--- config.mk ---
export PLATFORM = ihp-sg13g2
export DESIGN_NAME = tmr_voter_scrub
export DESIGN_NICKNAME = d
export VERILOG_FILES = /design/src/rtl/tmr_voter_scrub_pkg.sv /design/src/rtl/tmr_seu_counter.sv /design/src/rtl/tmr_voter_scrub.sv
export SDC_FILE = /design/constraint.sdc
export NUM_CORES = 1
export LEC_CHECK = 0
export ABC_CLOCK_PERIOD_IN_PS = 3100
export BUFFER_PORTS_ARGS = -buffer_cell sg13g2_buf_2
export CELL_PAD_IN_SITES_DETAIL_PLACEMENT = 0
export CELL_PAD_IN_SITES_GLOBAL_PLACEMENT = 1
export CORE_MARGIN = 30
export CORE_UTILIZATION = 46
export CTS_CLUSTER_DIAMETER = 30
export DETAILED_ROUTE_END_ITERATION = 12
export PLACE_DENSITY = 0.94
export SETUP_SLACK_MARGIN = 0.4
export SYNTH_ARGS = -nofsm -noshare
export SYNTH_HDL_FRONTEND = slang
export SYNTH_SLANG_ARGS = --single-unit
--- constraint.sdc ---
create_clock -name clk -period 3.1 [get_ports clk]
set_input_delay 0.465 -clock clk [delete_from_list [all_inputs] [get_ports clk]]
set_output_delay 0.465 -clock clk [all_outputs]
set_load 0.1 [all_outputs]
--- src/rtl/tmr_voter_scrub_pkg.sv ---
// tmr_voter_scrub_pkg: copy indices and the 2-of-3 bitwise voter shared by the TMR word.
package tmr_voter_scrub_pkg;
  localparam int COPY_A = 0;
  localparam int COPY_B = 1;
  localparam int COPY_C = 2;
  // Widest word the voter handles; callers zero-extend and truncate around it.
  localparam int MAX_W = 64;
  function automatic logic [MAX_W-1:0] maj3(input logic [MAX_W-1:0] a, input logic [MAX_W-1:0] b,
                                            input logic [MAX_W-1:0] c);
    return (a & b) | (a & c) | (b & c);
  endfunction
endpackage

--- src/rtl/tmr_seu_counter.sv ---
// tmr_seu_counter: saturating SEU event counter with sticky flag; clr keeps a same-cycle event.
module tmr_seu_counter #(
  parameter int CNT_W = 8
) (
  input  logic             clk,
  input  logic             rst,
  input  logic             i_event,
  input  logic             i_clr,
  output logic [CNT_W-1:0] o_cnt,
  output logic             o_flag
);
  logic [CNT_W-1:0] r_cnt;
  logic             r_flag;
  logic [CNT_W-1:0] w_inc;
  assign w_inc = (&r_cnt) ? r_cnt : r_cnt + 1'b1;
  always_ff @(posedge clk or posedge rst) begin
    if (rst) begin
      r_cnt  <= '0;
      r_flag <= 1'b0;
    end else if (i_clr) begin
      r_cnt  <= CNT_W'(i_event);
      r_flag <= i_event;
    end else if (i_event) begin
      r_cnt  <= w_inc;
      r_flag <= 1'b1;
    end
  end
  assign o_cnt  = r_cnt;
  assign o_flag = r_flag;
endmodule

--- src/rtl/tmr_voter_scrub.sv ---
// tmr_voter_scrub: triplicated control word with bitwise majority vote, scrubbing and SEU accounting.
module tmr_voter_scrub
  import tmr_voter_scrub_pkg::*;
#(
  parameter int               WIDTH    = 3,
  parameter int               CNT_W    = 8,
  parameter logic [WIDTH-1:0] RST_VAL  = '0,
  parameter bit               SCRUB_EN = 1'b1
) (
  input  logic             clk,
  input  logic             rst,
  input  logic             load,
  input  logic [WIDTH-1:0] din,
  input  logic [2:0]       inj_sel,
  input  logic [WIDTH-1:0] inj_mask,
  input  logic             clr,
  output logic [WIDTH-1:0] q,
  output logic [2:0]       err_copy,
  output logic             seu_flag,
  output logic [CNT_W-1:0] seu_cnt
);
  logic [WIDTH-1:0] r_copy [3];
  logic             r_mism;
  logic [WIDTH-1:0] w_v;
  logic [WIDTH-1:0] w_nxt [3];
  logic             w_mism;
  logic             w_event;
  assign w_v = WIDTH'(maj3(MAX_W'(r_copy[COPY_A]), MAX_W'(r_copy[COPY_B]), MAX_W'(r_copy[COPY_C])));
  // Injection lands after load/scrub selection so it also corrupts a freshly loaded word.
  always_comb begin
    for (int i = 0; i < 3; i++) begin
      w_nxt[i]    = (load ? din : SCRUB_EN ? w_v : r_copy[i]) ^ (inj_sel[i] ? inj_mask : '0);
      err_copy[i] = |(r_copy[i] ^ w_v);
    end
  end
  assign w_mism  = |err_copy;
  assign w_event = w_mism & ~r_mism;
  always_ff @(posedge clk or posedge rst) begin
    if (rst) begin
      for (int i = 0; i < 3; i++) r_copy[i] <= RST_VAL;
      r_mism <= 1'b0;
    end else begin
      for (int i = 0; i < 3; i++) r_copy[i] <= w_nxt[i];
      r_mism <= w_mism;
    end
  end
  tmr_seu_counter #(.CNT_W(CNT_W)) u_cnt (
    .clk    (clk),
    .rst    (rst),
    .i_event(w_event),
    .i_clr  (clr),
    .o_cnt  (seu_cnt),
    .o_flag (seu_flag)
  );
  assign q = w_v;
endmodule

==> key figures, run 1 <==
Status
  • Status: complete, no violations

Global routing
  • Largest net degree at the start of global routing: 9
  • Global Route Usage Sum: 3.49%
  • Vias in the first global route: ~980
  • Initial antenna violation count: 0
  • Global-route wire length before repair: between 6 and 7 mm
  • Gr ovfl total: 0

Drt
  • 1st-pass router iterations: 4
  • Post-DRT Antenna Nets: 0
  • DR vias: around 990
  • WL/cell: about 24 µm
  • Routed wire length: 4.02 mm
  • DRC violations left: 0
  • Wire length on Metal3: 1.69 mm
  • Metal2 wire length: around 2.2 mm
  • Vias per cell: between 5 and 6
  • Metal4 routed WL: approximately 120 µm
  • DRT iter0 DRCs: 44

Synthesis
  • Yosys warns: 1
  • Avg Cell Area, Syn: roughly 16 µm²
  • Synthesized Nets: between 100 and 150
  • Synthesized flop and latch total: 19
  • Synthesized cell area: approximately 2100 µm²
  • Most common flop cell mapped by yosys: dfrbpq_1
  • Count of unique library cells instantiated by Yosys: 25
  • Sequential share of the synthesized area: about 45%
  • Mapped Cells: around 130

Timing
  • Fin crit share: 52.8%
  • Clk_skew: ~0.01 ns
  • Max Freq: a little over 600 MHz
  • # setup viols final: 0
  • Final hold vios: 0
  • Relative slew slack: about nine tenths
  • Worst-margin pin slew: between 0.2 and 0.3 ns
  • Sum Neg Setup Slack: 0 ns
  • Final Max Tran Viols: 0
  • Pins over their fanout limit: 0
  • Minimum hold slack: 0.316 ns
  • RSZ-0062 raised after global routing: no
  • Tmin final: roughly 1.6 ns

Clock network
  • Later-pin clock latency in the skew report: ~0.19 ns
  • CTS Buffer Depth: 2
  • H-tree depth: 2
  • CTS clk-pin slew, worst paths: 0.05 ns
  • Clk sinks: 19
  • TritonCTS buffer count: 5
  • Setup Buffers After CTS: 0
  • Post-CTS Hold Buffers: 0
  • CTS tree: done
  • CTS resizes: 0
  • Clock root buffer master: buf_2

Final layout
  • Nets: approximately 180
  • Area Growth Syn to Fin: 15.2%
  • Most frequent cells in the layout: buf_2 (32), nand2_1 (20), dfrbpq_1 (19)
  • Filler cell count: around 260
  • Most common cell after layout, fill and taps aside: buf_2
  • Final core occ: 56.1%
  • Ant. Diodes: 0
  • Share of cells above drive strength 1: approximately 20%

Power and ir drop
  • Reported net switching power: 0.500 mW
  • Gate power share: between 40% and 50%
  • Share of power burned in the clock network: 7.6%
  • Part of the power in registers: between 40% and 50%
  • Internal Dissipation: between 0.5 and 0.6 mW
  • Power Density: roughly 460 nW/µm²
  • Total Power: around 1.1 mW
  • LEAKAGE: 126 nW
  • Switching part of the total: between 40% and 50%
  • Peak supply drop: around 4200 µV

Hold path
  • Worst min path class: flop to flop
  • Worst Min Path Start: u_cnt.o_flag

Critical path
  • Setup crit start kind: flop
  • Crit path kind: flop to primary output
  • Worst-path fanout max: 6
  • Crit. Startpoint: r_copy[4]
  • Required time of the critical path: ~2.6 ns
  • Critical Path AT: approximately 1.2 ns
  • Reg2reg start: r_copy[0]
  • CP endpoint kind: primary output

Floorplan
  • Core area: 4290 µm²
  • DIE WIDTH: roughly 130 µm
  • Die H: roughly 130 µm
  • Ports: 28
  • Tapcells: 0
  • Die area: approximately 16000 µm²
  • Initial cell density of the core: 48.7%
  • Row count: 17

Placed design
  • Placer Congestion: about 0.54
  • Post-detail-place hpwl: ~3.3 mm
  • Port Buf Inserts: 27

Run
  • Max-cap violation count: 0
worst max-delay path, cell delays in order, from the launching register on:
cell      delay, ns
dfrbpq_1       0.25
nor2b_1        0.07
or2_1          0.11
a221oi_1       0.25
nand2_1        0.09
buf_2          0.21
routing by layer:
| layer | share of wire (%) | track usage (%) | vias to the layer above |
|---|---|---|---|
| Metal1 | - | - | 542 |
| Metal2 | 55 | 9.13 | 422 |
| Metal3 | 42 | 5.22 | 22 |
| Metal4 | 2.9 | 0.0859 | 0 |
| Metal5 | 0 | 0 | - |
synth_stat cells, types with 5 or more instances:
library cell,n,area share (%)
nand2_1,20,7.0
dfrbpq_1,19,45
nor2_1,13,4.5
a21oi_1,9,3.9
nor2b_1,9,3.9
xnor2_1,9,6.3
mux2_1,8,7.0
nand3_1,7,3.0
inv_1,6,1.6
o21ai_1,6,2.6
nand2b_1,5,2.2
sequential cells by signal, summed over array words and instances (netlist names):
register,cells
u_cnt.o_flag,1
u_cnt.o_cnt,8
r_mism,1
r_copy,9
power groups by stage:
stage               clock (mW)  combinational (mW)  sequential (mW)
global placement             0               0.541            0.466
floorplan                    0               0.406            0.497
detailed placement           0               0.550            0.472
global route            0.0959               0.579            0.475
finish                  0.0839               0.545            0.468
CTS                     0.0876               0.551            0.467
kinds of logic (layout without fill, tap and decap cells):
group | Yosys count | after routing | synth area share (%)
AO/OA/AOI/OAI | 21 | 21 | 10.4
XOR/XNOR | 11 | 11 | 7.65
buffers and inverters | 8 | 44 | 2.26
flip-flops | 19 | 19 | 44.6
multiplexers | 9 | 9 | 7.91
AND/OR/NAND/NOR | 66 | 66 | 27.2
final timing paths:
kind / to / slack, ns / depth (start not counted)
worst max-delay path: err_copy[0] / 1.46 / 5
worst min-delay path: u_cnt.o_flag / 0.32 / 1
worst max register to register: u_cnt.o_cnt[0] / 1.79 / 5
worst min register to register: u_cnt.o_flag / 0.32 / 1
max in group asynchronous: u_cnt.o_cnt[2] / 2.27 / 3
min in group asynchronous: u_cnt.o_flag / 0.54 / 2
layout make-up:
class	count	area [µm²]	share of cell area, %
inverter	6	32.7	1.36
clock inverter	1	5.44	0.226
multi-input combinational	107	1110	46.2
clock buffer	5	45.4	1.89
sequential	19	931	38.7
timing repair buffer	32	281	11.7
stage by stage:
step,std cells,setup slack (ns),area (µm²)
floorplan,134,1.42,2090
global placement,164,1.69,2360
detailed placement,164,1.67,2360
CTS,170,1.45,2410
global route,170,1.33,2410
finish,170,1.46,2410
(Power assumes the default switching activity.)
==> run 2, diff against run 1 <==
Settings changed: ABC_CLOCK_PERIOD_IN_PS 3100 to 1600, CORE_UTILIZATION 46 to 42, PLACE_DENSITY 0.94 to 0.88.
Clock period 3.1 ns to 1.6 ns, I/O delays scaled along.
==> run 2 against run 1 <==
Combinational power is 120% higher. Wire length is 4.8% higher. Global-route usage is 0.25 points lower. Largest cell class unchanged. Highest routed layer unchanged. Total power is 120% higher.
==> key figures, run 2 (synthesis gave the netlist of run 1 again) <==
Final layout
  • Share of cells above drive strength 1: approximately a third
  • Design area: roughly 2600 µm²
  • Ant. Diodes: 0
  • Post-route insts no fill: 179
  • Most common cell after layout, fill and taps aside: buf_2
  • Largest Register: r_copy
  • Most frequent cells in the layout: buf_2 (26), nand2_1 (18), dfrbpq_2 (14)
  • Final core occ: a little over half
  • Number of flip-flops in the largest register: 9
  • Area Growth Syn to Fin: 23.9%
  • Nets: approximately 190

Critical path
  • Crit-path cells: nor2b_2 -> or2_1 -> a221oi_1 -> nand2_2 -> buf_8
  • CP Capture Point: err_copy[0]
  • Required time of the critical path: approximately 1.4 ns
  • Crit. Startpoint: r_copy[7]
  • CP endpoint kind: primary output
  • Setup crit start kind: flop
  • Critical Path AT: between 0.9 and 1 ns
  • Slowest-stage cell, CP: dfrbpq_2
  • Slack of the worst reg-to-reg path: 0.39 ns
  • Worst-path fanout max: 4
  • CP Buf/Inv Count: 1
  • Slowest stage delay, CP: around 0.2 ns
  • Reg2reg start: r_copy[7]
  • Crit path kind: flop to primary output
  • Stages on worst setup path: 5
  • CP top delay family: simple AND/OR/NAND/NOR gates
  • Worst-case reg-to-reg path depth: 7
  • RR Endpoint: u_cnt.o_cnt[0]

Hold path
  • Worst min path class: input port to flop

Power and ir drop
  • Peak supply drop: ~7900 µV
  • Total Power: around 2.4 mW
  • LEAKAGE: 154 nW
  • Power Density: about 920 nW/µm²

Timing
  • Max Freq: ~810 MHz
  • Tmin final: 1.23 ns
  • Final Max Tran Viols: 0
  • Final hold vios: 0
  • # setup viols final: 0
  • Fin crit share: between 70% and 80%
  • Relative slew slack: between 80% and 90%
  • Clk_skew: 0.00660 ns
  • Sum Neg Setup Slack: 0 ns
  • Pins over their fanout limit: 0
  • RSZ-0062 raised after global routing: yes
  • Worst-margin pin slew: between 0.2 and 0.3 ns

Clock network
  • Clock root buffer master: buf_4
  • CTS tree: done
  • CTS Buffer Depth: 2
  • CTS clk-pin slew, worst paths: 0.04 ns
  • Post-CTS Hold Buffers: 0
  • H-tree depth: 2
  • Later-pin clock latency in the skew report: 0.19 ns
  • TritonCTS buffer count: 5
  • Clk sinks: 19

Floorplan
  • Die area: ~17000 µm²
  • Ports: 28
  • DIE WIDTH: 131 µm
  • Initial cell density of the core: 43.8%
  • Core area: about 4800 µm²
  • Tapcells: 0
  • Row count: 18
  • Die H: 131 µm

Placed design
  • Port Buf Inserts: 27
  • Total placed instance area: roughly 2400 µm²
  • Post-detail-place hpwl: around 3.3 mm
  • Post-placement cell count: approximately 170
  • Placer Congestion: 0.540

Drt
  • DR vias: between 1k and 1.5k
  • DRT iter0 DRCs: 48
  • Routed wire length: between 4 and 5 mm
  • Post-DRT Antenna Nets: 0
  • WL/cell: ~24 µm
  • Vias per cell: approximately 5.8
  • DRC violations left: 0
  • 1st-pass router iterations: 4

Global routing
  • Largest net degree at the start of global routing: 9
  • Initial antenna violation count: 0
  • Global Route Usage Sum: around 3.2%
  • Gr ovfl total: 0
  • Vias in the first global route: about 1k
  • Global-route wire length before repair: 6.26 mm

Status
  • Status: complete, no violations

Run
  • Max-cap violation count: 0
run 2: cell types whose count changed in the layout (fill, tap and decap cells not counted):
cell	before	now
buf_4	0	6
nor2_1	13	10
nor2b_2	0	2
nand2_2	0	2
nand2_1	20	18
nor2_2	0	3
dfrbpq_1	19	5
buf_8	0	2
buf_1	5	12
buf_2	32	26
nor2b_1	9	7
dfrbpq_2	0	14
run 2: per-layer routing:
layer   vias to the layer above  global-route usage, %  routed length, µm
Metal3                       20                   5.28               1790
Metal2                      454                   8.01               2270
Metal4                        0                      0                148
Metal5                        -                      0                  0
Metal1                      557                      -                  -
run 2: power breakdown:
group / total (mW) / switching [mW] / internal (mW)
Sequential: 0.931 / 0.104 / 0.827
Combinational: 1.21 / 0.808 / 0.402
Clock: 0.237 / 0.106 / 0.131
Total: 2.38 / 1.02 / 1.36
run 2: cell type report:
class / count / area, µm²
Clock buffer: 7 / 87.1
Clock inverter: 1 / 5.44
Fill cell: 264 / 2180
Inverter: 6 / 32.7
Multi-Input combinational cell: 107 / 1140
Sequential cell: 19 / 956
Timing Repair Buffer: 39 / 370
run 2: stage by stage:
| stage | hold slack (ns) | setup slack, ns |
|---|---|---|
| 2_1_floorplan | 0.346 | 0.399 |
| 3_3_place_gp | 0.301 | 0.359 |
| 3_5_place_dp | 0.307 | 0.358 |
| 4_1_cts | 0.234 | 0.357 |
| 5_1_grt | 0.238 | 0.281 |
| 6_report | 0.243 | 0.371 |
run 2: worst min-delay path by stage:
stage / from / endpoint / slack (ns) / cells after the start
after floorplan: r_mism / u_cnt.o_flag / 0.35 / 2
final: inj_mask[0] / r_copy[6] / 0.24 / 3
after global placement: u_cnt.o_flag / u_cnt.o_flag / 0.30 / 1
after CTS: inj_mask[0] / r_copy[6] / 0.23 / 3
after global routing: inj_mask[0] / r_copy[6] / 0.24 / 3
after detailed placement: u_cnt.o_flag / u_cnt.o_flag / 0.31 / 1
run 2: what timing repair did:
item | CTS | global route
resized for setup | 5 | 8
hold endpoints to repair | 0 | 0
pin swaps | 3 | 2
setup endpoints to repair | 8 | 10
setup buffers | 3 | 3
run 2: worst min-delay path, cell delays in order:
cell	delay, ns
buf_2	0.07
nand2_1	0.04
xnor2_1	0.05
